`config.mk`:
```
export PLATFORM = asap7
export DESIGN_NAME = subr_stack_ctrl_flat
export DESIGN_NICKNAME = d
export VERILOG_FILES = /design/src/rtl/subr_stack_ctrl_pkg.sv /design/src/rtl/subr_stack_ctrl_if.sv /design/src/rtl/subr_stack_ctrl_lifo.sv /design/src/rtl/subr_stack_ctrl.sv /design/src/flat_wrapper.sv
export SDC_FILE = /design/constraint.sdc
export NUM_CORES = 1
export LEC_CHECK = 0
export BUFFER_PORTS_ARGS = -buffer_cell BUFx4_ASAP7_75t_R
export CAP_MARGIN = 10
export CORE_ASPECT_RATIO = 0.9
export CORE_MARGIN = 1
export CORE_UTILIZATION = 65
export CORNER = BC
export DETAILED_ROUTE_END_ITERATION = 8
export GPL_TIMING_DRIVEN = 0
export PLACE_DENSITY = 0.84
export SYNTH_ARGS = -nofsm -noshare
export SYNTH_HDL_FRONTEND = slang
export SYNTH_SLANG_ARGS = --single-unit
```
`constraint.sdc`:
```
# times in ps, capacitances in fF
create_clock -name clk -period 440 [get_ports clk]
set_input_delay 22 -clock clk [delete_from_list [all_inputs] [get_ports clk]]
set_output_delay 22 -clock clk [all_outputs]
set_load 2 [all_outputs]
```
`src/rtl/subr_stack_ctrl_pkg.sv`:
```
// Shared control-unit constants: subroutine opcodes and the return-stack FSM state type.
package uc_pkg;

  localparam logic [5:0] OP_JAL = 6'b100111;
  localparam logic [5:0] OP_RET = 6'b101000;

  typedef enum logic [1:0] {
    IDLE     = 2'd0,
    RET_WAIT = 2'd1,
    HALT     = 2'd2
  } subr_state_t;

endpackage

```
`src/rtl/subr_stack_ctrl_if.sv`:
```
// Opcode/PC inputs and return-address/stall outputs exchanged between the control unit and the return stack.
interface subr_stack_ctrl_if #(
  parameter int DEPTH = 8,
  parameter int AW    = 10
);
  localparam int DW = $clog2(DEPTH) + 1;

  logic [5:0]    opcode;
  logic [AW-1:0] pc_plus1;
  logic [AW-1:0] ret_addr;
  logic          s_ret;
  logic          stall;
  logic [DW-1:0] depth;
  logic          overflow;
  logic          underflow;

  modport master (
    output opcode, pc_plus1,
    input  ret_addr, s_ret, stall, depth, overflow, underflow
  );

  modport slave (
    input  opcode, pc_plus1,
    output ret_addr, s_ret, stall, depth, overflow, underflow
  );
endinterface

```
`src/rtl/subr_stack_ctrl_lifo.sv`:
```
// Return-address storage: DEPTH x AW register file, one write port, one registered read port.
module lifo_regs #(
  parameter int DEPTH = 8,
  parameter int AW    = 10
) (
  input  logic                     clk,
  input  logic                     reset,
  input  logic                     i_we,
  input  logic [$clog2(DEPTH)-1:0] i_waddr,
  input  logic [AW-1:0]            i_wdata,
  input  logic                     i_re,
  input  logic [$clog2(DEPTH)-1:0] i_raddr,
  output logic [AW-1:0]            o_rdata
);

  logic [AW-1:0] r_mem [DEPTH];
  logic [AW-1:0] r_rdata;

  // Entries need no reset; emptiness is tracked by the controller's depth count.
  always_ff @(posedge clk) begin
    if (i_we) r_mem[i_waddr] <= i_wdata;
  end

  always_ff @(posedge clk or posedge reset) begin
    if (reset)     r_rdata <= '0;
    else if (i_re) r_rdata <= r_mem[i_raddr];
  end

  assign o_rdata = r_rdata;

endmodule

```
`src/rtl/subr_stack_ctrl.sv`:
```
// Hardware return-address stack for JAL/RET with stall/s_ret handshake to the PC mux.
// Optional macro SUBR_STACK_WRAP_EN: a JAL on a full stack overwrites the oldest entry instead of halting.
module subr_stack_ctrl #(
  parameter int DEPTH = 8,
  parameter int AW    = 10
) (
  input  logic              clk,
  input  logic              reset,
  subr_stack_ctrl_if.slave  bus
);
  import uc_pkg::*;

  localparam int SPW = $clog2(DEPTH);
  localparam int DW  = SPW + 1;

  subr_state_t    r_state, w_next;
  logic [SPW-1:0] r_sp;
  logic [DW-1:0]  r_depth;
  logic           r_overflow, r_underflow;
  logic           w_full, w_empty;
  logic           w_push, w_pop, w_setOvf, w_setUnf, w_stall, w_sRet;

  assign w_full  = (r_depth == DW'(DEPTH));
  assign w_empty = (r_depth == '0);

  always_ff @(posedge clk or posedge reset) begin
    if (reset) r_state <= IDLE;
    else       r_state <= w_next;
  end

  // A RET stalls in its own cycle while the popped address is registered, then s_ret steers it in.
  always_comb begin
    w_next   = r_state;
    w_push   = 1'b0;
    w_pop    = 1'b0;
    w_setOvf = 1'b0;
    w_setUnf = 1'b0;
    w_stall  = 1'b0;
    w_sRet   = 1'b0;
    case (r_state)
      IDLE: begin
        if (bus.opcode == OP_JAL) begin
          if (!w_full) begin
            w_push = 1'b1;
          end else begin
`ifdef SUBR_STACK_WRAP_EN
            w_push = 1'b1;
`else
            w_setOvf = 1'b1;
            w_stall  = 1'b1;
            w_next   = HALT;
`endif
          end
        end else if (bus.opcode == OP_RET) begin
          w_stall = 1'b1;
          if (w_empty) begin
            w_setUnf = 1'b1;
            w_next   = HALT;
          end else begin
            w_pop  = 1'b1;
            w_next = RET_WAIT;
          end
        end
      end
      RET_WAIT: begin
        w_sRet = 1'b1;
        w_next = IDLE;
      end
      HALT: begin
        w_stall = 1'b1;
      end
      default: begin
        w_next = IDLE;
      end
    endcase
  end

  // Depth saturates at DEPTH on a wrapping push while sp keeps advancing over the oldest entry.
  always_ff @(posedge clk or posedge reset) begin
    if (reset) begin
      r_sp        <= '0;
      r_depth     <= '0;
      r_overflow  <= 1'b0;
      r_underflow <= 1'b0;
    end else begin
      if (w_push) begin
        r_sp <= r_sp + SPW'(1);
        if (!w_full) r_depth <= r_depth + DW'(1);
      end else if (w_pop) begin
        r_sp    <= r_sp - SPW'(1);
        r_depth <= r_depth - DW'(1);
      end
      if (w_setOvf) r_overflow  <= 1'b1;
      if (w_setUnf) r_underflow <= 1'b1;
    end
  end

  lifo_regs #(.DEPTH(DEPTH), .AW(AW)) u_lifo (
    .clk     (clk),
    .reset   (reset),
    .i_we    (w_push),
    .i_waddr (r_sp),
    .i_wdata (bus.pc_plus1),
    .i_re    (w_pop),
    .i_raddr (r_sp - SPW'(1)),
    .o_rdata (bus.ret_addr)
  );

  // Stall is decoded from the live opcode, so it is masked while reset is held.
  assign bus.stall     = w_stall & ~reset;
  assign bus.s_ret     = w_sRet;
  assign bus.depth     = r_depth;
  assign bus.overflow  = r_overflow;
  assign bus.underflow = r_underflow;

endmodule

```
`src/flat_wrapper.sv`:
```
// flat-port wrapper written by rule: the top's interface ports become plain ports
module subr_stack_ctrl_flat import uc_pkg::*;
#(
  parameter int DEPTH = 8,
  parameter int AW    = 10
)
  (clk, reset, bus_opcode, bus_pc_plus1, bus_ret_addr, bus_s_ret, bus_stall, bus_depth, bus_overflow, bus_underflow);
  subr_stack_ctrl_if #(.DEPTH(DEPTH), .AW(AW)) bus_i ();
  input  logic clk;
  input  logic reset;
  input wire logic [$bits(bus_i.opcode)-1:0] bus_opcode;
  input wire logic [$bits(bus_i.pc_plus1)-1:0] bus_pc_plus1;
  output wire logic [$bits(bus_i.ret_addr)-1:0] bus_ret_addr;
  output wire logic [$bits(bus_i.s_ret)-1:0] bus_s_ret;
  output wire logic [$bits(bus_i.stall)-1:0] bus_stall;
  output wire logic [$bits(bus_i.depth)-1:0] bus_depth;
  output wire logic [$bits(bus_i.overflow)-1:0] bus_overflow;
  output wire logic [$bits(bus_i.underflow)-1:0] bus_underflow;
  assign bus_i.opcode = bus_opcode;
  assign bus_i.pc_plus1 = bus_pc_plus1;
  assign bus_ret_addr = bus_i.ret_addr;
  assign bus_s_ret = bus_i.s_ret;
  assign bus_stall = bus_i.stall;
  assign bus_depth = bus_i.depth;
  assign bus_overflow = bus_i.overflow;
  assign bus_underflow = bus_i.underflow;
  subr_stack_ctrl #(.DEPTH(DEPTH), .AW(AW)) u_core (.clk(clk), .reset(reset), .bus(bus_i));
endmodule
```
==> impl_metrics.tcl, run 1 <==
set metrics [dict create \
    status "finished clean" \
    die_x_um 13.04 \
    drt_iter0_markers 82 \
    rsz0062_at_grt "false" \
    gp_congestion 0.6049 \
    ys_types 25 \
    placed_cell_area_um2 77.90 \
    finalSetupViolations 0 \
    final_cell_area_um2 81.18 \
    postRouteWirelength_um 1393 \
    cp_max_fo 6 \
    top_layer_used "M5" \
    period_needed_ps 230.4 \
    avgSynthCellArea_um2 0.1297 \
    gr-usage-all-layers_pct 11.45 \
    hold_violations 0 \
    fmax_ghz 4.340 \
    layout-drive-gt1-share_pct 36.93 \
    fin_skew_ps 4.536 \
    fillers 560 \
    htree_levels 3 \
    portBuffers 35 \
    critPathKind "flip-flop to output pin" \
    dr_wl_m3_um 646 \
    synth-seq-cells 101 \
    ir_drop_uv 8277 \
    die-area_um2 155.7 \
    row_count 36 \
    synth_warnings 1 \
    io_pins 36 \
    n_antenna_cell 0 \
    tightest_slew_ps 128.9 \
    start_util_pct 66.64 \
    relSlewSlack_pct 59.72 \
    vias 4933 \
    core_area_um2 107.1 \
    area_growth_pct 13.77 \
    start_kind "flip-flop" \
    vias_per_cell 7.017 \
    crit_chain "AND3x1 -> NAND2x1 -> OAI21x1 -> OA211x2 -> BUFx4" \
    worst-r2r-cell-count 9 \
    hpwl_um 999.4 \
    end_kind "output pin" \
    multiInputGateArea_um2 33.90 \
    fin_tns_setup_ps 0 \
    layout_setup_ws_ps 209.6 \
    numCtsBuffers 9 \
    grt_max_degree 23 \
    drtAntennaViolNets 0 \
    p_total_mw 1.313 \
    hp-class "input port to async pin" \
    die_h_um 11.94 \
    cp_slowest_cell "DFFASRHQNx1" \
    slew_violations 0 \
    grt_pass1_wl_um 2188 \
    clk_path_buf_depth 2 \
    period_share_pct 52.37 \
    required_ps 418 \
    wire_per_inst_um 1.982 \
    power_density_nw_per_um2 16180 \
    gr-total-overflow 0 \
    ys_seq_area_share_pct 43.85 \
    wl_m2_um 530 \
    slowest_delay_ps 51 \
    synth_cells 550 \
    cts_setup_buffers 0 \
    synth_ff_type "DFFHQNx1" \
    dr.pass1.iters 4 \
    max-cap-violations 0 \
    drc 0 \
    cts.root.buffer_cell "BUFx4" \
    clk_latency_ps 52 \
    wl_m4_um 178 \
    cts_resized 0 \
    synthArstFlopShare_pct 20.79 \
    path_buf_inv 1 \
    leakage_nw 54.22 \
    syn_area_um2 71.36 \
    path_depth 5 \
    cp_top_family "simple AND/OR/NAND/NOR gates" \
    grt_pass1_vias 4496 \
    nets 645 \
    arrival_ps 208 \
    cts.sinks 101 \
    hold_buffers 10 \
    post-place-ws_ps 215.1 \
    cts_tree "done" \
    path_clk_slew_ps 22 \
    seq_area_um2 31.29 \
]
per-layer routing:
layer / track usage (%) / vias up
M7: 0 / -
M5: 2.961 / 0
M4: 3.559 / 40
M1: - / 1933
M2: 28.26 / 2635
M3: 21.58 / 325
M6: 0 / 0
synth_stat cells (all sizes together) (2+ instances only):
| cell | number | area (µm²) |
|---|---|---|
| AO21 | 33 | 2.887 |
| NOR2 | 21 | 1.837 |
| DFFASRHQN | 21 | 7.961 |
| OR2 | 2 | 0.1750 |
| XNOR2 | 8 | 1.283 |
| NAND2 | 117 | 10.24 |
| BUF | 33 | 3.149 |
| OA21 | 92 | 9.390 |
| OR5 | 9 | 1.050 |
| AND2 | 5 | 0.4374 |
| AND5 | 3 | 0.3499 |
| AND4 | 2 | 0.2041 |
| OR3 | 11 | 0.9623 |
| INV | 68 | 2.974 |
| DFFHQN | 80 | 23.33 |
| OA211 | 32 | 3.732 |
| AOI21 | 2 | 0.2333 |
| AND3 | 6 | 0.5249 |
area by class of cell:
cell class / instances / area share, %
tap: 72 / 2.586
inverter: 68 / 3.664
multi-input combinational: 347 / 41.76
tie: 21 / 1.131
clock inverter: 2 / 0.2155
clock buffer: 14 / 2.927
sequential: 101 / 38.54
buffer: 33 / 3.879
timing repair buffer: 45 / 5.298
path summary, 6_finish.rpt:
kind,end,startpoint,slack (ps)
min in group clk,u_core.u_lifo.r_mem[6][3],bus_pc_plus1[3],6
worst min register to register,u_core.bus.overflow,u_core.bus.overflow,38
worst min-delay path,u_core.bus.depth[1],reset,5
worst max-delay path,bus_stall,u_core.bus.depth[0],210
worst max register to register,u_core.bus.depth[2],u_core.r_state[0],211
max in group asynchronous,u_core.u_lifo.o_rdata[4],reset,412
layout by cell type (no fill, tap or decap):
cell,Yosys,final
OR5x1,9,9
BUFx3,11,11
BUFx6f,8,8
AND3x1,6,6
AOI22x1,1,1
BUFx24,0,3
AND2x2,5,5
BUFx2,14,26
XNOR2x2,8,8
BUFx4,0,44
AND5x1,3,3
NOR2x1,21,21
AO21x1,33,33
DFFASRHQNx1,21,21
OR3x1,11,11
INVx5,0,1
TIEHIx1,1,21
INVx3,0,1
AND4x1,2,2
OA211x2,32,32
NAND2x1,117,117
AOI21x1,2,2
FAx1,1,1
OR2x2,2,2
INVx1,68,68
AO22x1,1,1
OAI21x1,1,1
DFFHQNx1,80,80
OA21x2,92,92
where the power goes:
part	internal (mW)	switching [mW]
Combinational	0.295	0.256
Sequential	0.441	0.0535
Clock	0.148	0.120
sequential cells by signal (all words and copies together), names as in the netlist:
| signal | cells |
|---|---|
| u_core.bus.depth | 4 |
| u_core.bus.overflow | 1 |
| u_core.bus.underflow | 1 |
| u_core.r_sp | 3 |
| u_core.r_state | 2 |
| u_core.u_lifo.o_rdata | 10 |
| u_core.u_lifo.r_mem | 80 |
through the flow:
step / hold WS (ps) / util [%] / cells
global placement: 37.30 / 72.75 / 677
floorplan: 27.57 / - / 570
global route: 4.196 / 75.82 / 703
detailed placement: 37.70 / 72.75 / 677
CTS: 4.788 / 75.82 / 703
finish: 4.667 / 75.82 / 703
cells by family (layout without fill, tap and decap cells):
group | after synthesis | in the layout | share of synthesized area, %
AOI/OAI and AO/OA | 162 | 162 | 23.31
xor gates and xnor gates | 8 | 8 | 1.798
adders and majority gates | 1 | 1 | 0.2861
buffers and inverters | 101 | 162 | 8.582
DFF | 101 | 101 | 43.85
other | 1 | 21 | 0.06130
and+or+nand+nor | 176 | 176 | 22.11
Note: power is estimated with default switching activity, not from simulation.
==> run 2: changes to the inputs <==
Settings changed: CORE_UTILIZATION 65 to 55, PLACE_DENSITY 0.84 to 0.75.
Clock period 440 ps to 190 ps, I/O delays scaled along.
==> run 2 against run 1 <==
The flow now finishes with violations (negative setup slack). Non-clock buffer count is 39 higher. Via count is 5.9% higher. Design area is 8.0% higher. Largest power group unchanged. Sequential share of layout area is 2.8 points lower. Largest cell class unchanged. Register-to-register slack worse by 230 ps. Combinational power grew to 2.8 times the previous value.
==> impl_metrics.tcl, run 2 (same netlist as run 1, synthesis figures left out) <==
set metrics [dict create \
    status "finished, violations left" \
    violations "negative setup slack" \
    dr.pass1.iters 6 \
    row_count 39 \
    vias 5226 \
    numCtsBuffers 9 \
    startpoint "u_core.bus.depth[2]" \
    layout-drive-gt1-share_pct 46.27 \
    cp_max_fo 8 \
    arrival_ps 249 \
    power_density_nw_per_um2 35530 \
    layout.cells.non_filler 748 \
    drc 0 \
    postRouteWirelength_um 1569 \
    layout_setup_ws_ps -17.14 \
    grt_max_degree 23 \
    final_common_cell "OA21x2" \
    grt_pass1_vias 4554 \
    period_share_pct 109.0 \
    fin_tns_setup_ps -874.7 \
    rsz0062_at_grt "true" \
    hpwl_um 1013 \
    io_pins 36 \
    portBuffers 35 \
    top_register "u_core.u_lifo.r_mem" \
    start_kind "flip-flop" \
    nets 685 \
    fillers 648 \
    drt_iter0_markers 111 \
    final_cell_mix "92 x OA21x2, 90 x NAND2x1, 80 x DFFHQNx1" \
    leakage_nw 62.00 \
    htree_levels 3 \
    path_clk_slew_ps 21 \
    multiInputGateArea_um2 36.48 \
    vias_per_cell 6.987 \
    wire_per_inst_um 2.098 \
    hp-class "input port to async pin" \
    final_util_pct 69.75 \
    fin_skew_ps 3.245 \
    clk_latency_ps 49 \
    dpl.cell_count 683 \
    n_antenna_cell 0 \
    die-area_um2 179.3 \
    hold_violations 0 \
    cts.sinks 101 \
    fmax_ghz 4.828 \
    cts.root.buffer_cell "BUFx4" \
    drtAntennaViolNets 0 \
    critPathKind "flip-flop to flip-flop" \
    tightest_slew_ps 130.5 \
    p_total_mw 3.115 \
    r2r-start "u_core.bus.depth[2]" \
    grt_pass1_wl_um 2357 \
    clk_path_buf_depth 2 \
    core_area_um2 125.7 \
    relSlewSlack_pct 59.22 \
    gp_congestion 0.5963 \
    max-cap-violations 0 \
    die_x_um 14.01 \
    cts_tree "done" \
    area_growth_pct 22.84 \
    seq_area_um2 31.29 \
    gr-usage-all-layers_pct 10.60 \
    gr-total-overflow 0 \
    largest_register_ffs 80 \
    slew_violations 0 \
    start_util_pct 56.78 \
    period_needed_ps 207.1 \
    finalSetupViolations 94 \
    end_kind "flip-flop" \
    die_h_um 12.81 \
    ir_drop_uv 9116 \
    required_ps 232 \
]
-- run 2: changes by cell type in the layout (fill, tap and decap cells not counted), sizes merged --
cell,before,now
BUF,92,130
XNOR2,8,9
-- run 2: metrics by stage --
step / hold WS, ps / instance area, µm² / worst slack, ps
6_report: 5.784 / 87.66 / -17.14
5_1_grt: 6.700 / 87.66 / -21.39
4_1_cts: 7.627 / 83.56 / -14.69
3_5_place_dp: 37.85 / 78.29 / -34.65
3_3_place_gp: 37.30 / 78.29 / -32.79
2_1_floorplan: 15.07 / 72.45 / -22.50
-- run 2: worst max-delay path, stage by stage (launching register included) --
cell         delay, ps
DFFASRHQNx1         48
AND3x4              27
BUFx6f              14
AND2x4              16
OR5x1               40
BUFx3               24
NAND2x1             10
OA21x2              17
-- run 2: metal layers --
layer	wire (µm)	track usage, %
M2	616	26.24
M7	0	0
M3	754	19.74
M5	37	3.341
M4	161	2.828
M6	0	0
-- run 2: repair_timing --
action / CTS / global route
pin swaps: 11 / 11
resized for setup: 25 / 59
hold buffers: 21 / 0
endpoints found under the hold margin: 101 / 0
gates cloned: 2 / 6
setup endpoints to repair: 93 / 94
setup buffers: 13 / 8
-- run 2: layout make-up --
class,count,share of cell area (%)
well taps,78,2.595
clock inverters,2,0.1331
plain buffers,33,4.840
inverters,68,3.443
repair buffers,84,9.015
clock buffers,13,1.613
tie cells,21,1.048
multi-input cells,348,41.62
flip-flops and latches,101,35.70
-- run 2: final timing paths --
path	endpoint	slack, ps	depth (start not counted)
worst max-delay path	u_core.u_lifo.r_mem[3][6]	-17	7
worst min-delay path	u_core.bus.overflow	6	3
worst max register to register	u_core.u_lifo.r_mem[3][6]	-17	7
worst min register to register	u_core.bus.overflow	38	1
max in group asynchronous	u_core.bus.depth[2]	161	3
min in group clk	u_core.bus.overflow	13	5
-- run 2: power by group --
| group | leakage (nW) | internal [mW] | switching, mW |
|---|---|---|---|
| Clock | 1.15 | 0.179 | 0.257 |
| Combinational | 48.2 | 0.845 | 0.674 |
| Sequential | 12.6 | 1.02 | 0.138 |
| Total | 62.0 | 2.05 | 1.07 |
==> run 3: changes to the inputs <==
Settings changed: REMOVE_ABC_BUFFERS set to 1.
==> run 3 against run 2 <==
The flow still finishes with violations (negative setup slack). Total power up 9.3%. Clock-buffer cell count is 1 higher. Design area rose by 7.2%. Hold slack improved by 2.9 ps. Final cell count rose by 2.5%. Die area unchanged. Flip-flop and latch count unchanged. Via count grew 12%. Clock power is 9.6% higher. Sequential power about the same. Setup slack got worse by 13 ps. Largest cell class unchanged. Largest power group unchanged.
==> impl_metrics.tcl, run 3 (same netlist as run 1, synthesis figures left out) <==
set metrics [dict create \
    status "finished, violations left" \
    violations "negative setup slack" \
    hold_depth 4 \
    n_antenna_cell 0 \
    drc 0 \
    leakage_nw 69.45 \
    clk_path_buf_depth 2 \
    cts_tree "done" \
    layout.cells.non_filler 767 \
    critPathKind "flip-flop to flip-flop" \
    grt_max_degree 23 \
    required_ps 228 \
    die_h_um 12.81 \
    largest_register_ffs 80 \
    start_util_pct 56.78 \
    finalSetupViolations 93 \
    ir_drop_uv 9830 \
    cts.sinks 101 \
    clk_latency_ps 51 \
    multiInputGateArea_um2 41.42 \
    end_kind "flip-flop" \
    die-area_um2 179.3 \
    dr.pass1.iters 4 \
    hp-start "bus_pc_plus1[6]" \
    period_share_pct 116.0 \
    seq_area_um2 31.29 \
    vias 5839 \
    cp_max_fo 3 \
    final_common_cell "OA21x2" \
    grt_pass1_wl_um 2659 \
    layout_setup_ws_ps -30.31 \
    relSlewSlack_pct 49.46 \
    area_growth_pct 31.63 \
    gr-usage-all-layers_pct 12.12 \
    busiest_layer "M2" \
    final_cell_mix "92 x OA21x2, 80 x DFFHQNx1, 79 x NAND2x2" \
    drtAntennaViolNets 0 \
    r2r-start "u_core.bus.depth[1]" \
    grt_use_m2_pct 27.90 \
    die_x_um 14.01 \
    io_pins 36 \
    nets 703 \
    path_clk_slew_ps 22 \
    row_count 39 \
    final_util_pct 74.74 \
    numCtsBuffers 9 \
    gr-total-overflow 0 \
    drt_iter0_markers 108 \
    power_density_nw_per_um2 36260 \
    fillers 529 \
    portBuffers 35 \
    worst-r2r-cell-count 9 \
    tightest_slew_ps 161.7 \
    fin_skew_ps 4.232 \
    regToRegEndpoint "u_core.bus.depth[2]" \
    top_register "u_core.u_lifo.r_mem" \
    rsz0062_at_grt "true" \
    core_area_um2 125.7 \
    dpl.cell_count 654 \
    globalRoutem3Util_pct 24.19 \
    cts.root.buffer_cell "BUFx4" \
    hp-class "input port to flip-flop" \
    gp_congestion 0.5350 \
    arrival_ps 258 \
    max-cap-violations 0 \
    htree_levels 3 \
    m4_usage_pct 4.075 \
    min_to "u_core.u_lifo.r_mem[0][6]" \
    layout-drive-gt1-share_pct 55.01 \
    hpwl_um 769.3 \
    r2r_slack_ps -30 \
    hold_violations 0 \
    start_kind "flip-flop" \
    slew_violations 0 \
    postRouteWirelength_um 1902 \
    wire_per_inst_um 2.480 \
    fmax_ghz 4.539 \
    vias_per_cell 7.613 \
    grt_pass1_vias 5010 \
    period_needed_ps 220.3 \
]
run 3: cell types whose count changed in the layout (fill, tap and decap cells not counted), sizes merged:
cell   delta
AND3      +1
NAND2     +1
INV       +1
XNOR2     +1
BUF       +3
AND2      +1
OR5      +11
run 3: timing repair:
item	4_1_cts	5_1_grt
pin swaps	20	27
setup buffers	37	19
resized for setup	50	98
hold buffers	21	0
hold endpoints to repair	82	0
endpoints found under the setup margin	97	96
gates cloned	16	5
run 3: power by group:
group          internal (mW)  total, mW  switching [mW]
logic                  0.978       1.77           0.788
clock network          0.206      0.478           0.271
registers               1.02       1.16           0.141
total                   2.21       3.41            1.20
run 3: stage by stage:
stage          hold slack [ps]  total power, mW  instance area [µm²]  setup slack (ps)  setup TNS [ps]
2_1_floorplan            15.07            2.133                69.08            -211.2          -18248
3_3_place_gp             36.95            2.243                74.93            -269.0          -23042
3_5_place_dp             36.80            2.448                75.77            -170.3          -12597
4_1_cts                  8.729            3.160                86.58            -16.47          -950.1
5_1_grt                  7.468            3.478                93.92            -33.20           -1586
6_report                 8.666            3.405                93.92            -30.31           -1368
run 3: worst max-delay path, cell delays in order (launching register included):
cell         delay [ps]
DFFASRHQNx1          51
AND3x4               25
NAND2x2              11
AND3x4               23
INVx3                 6
FAx1                 22
INVx1                12
AND4x1               15
AO21x1               18
XNOR2x2              22
run 3: worst max-delay path by stage:
stage	startpoint	to	slack, ps	cells past startpoint
2_1_floorplan	u_core.r_sp[1]	u_core.u_lifo.r_mem[0][0]	-211	4
3_3_place_gp	u_core.r_sp[1]	u_core.u_lifo.r_mem[0][3]	-269	3
3_5_place_dp	u_core.r_sp[0]	u_core.u_lifo.r_mem[2][3]	-170	5
4_1_cts	u_core.bus.depth[1]	u_core.bus.depth[2]	-16	9
5_1_grt	u_core.bus.depth[1]	u_core.bus.depth[2]	-33	9
6_report	u_core.bus.depth[1]	u_core.bus.depth[2]	-30	9
run 3: metal layers:
metal	routed length [µm]	vias to the layer above
M1	-	2096
M2	587	3103
M3	935	535
M4	304	95
M5	67	8
M6	5	2
M7	0	-
run 3: final cells by class:
| class | count | area share, % |
|---|---|---|
| clock buffer | 14 | 1.692 |
| clock inverter | 2 | 0.2018 |
| inverter | 68 | 3.337 |
| multi-input combinational | 363 | 44.10 |
| sequential | 101 | 33.31 |
| tap | 78 | 2.422 |
| tie | 21 | 0.9780 |
| timing repair buffer | 119 | 13.89 |
| timing repair inverter | 1 | 0.06209 |
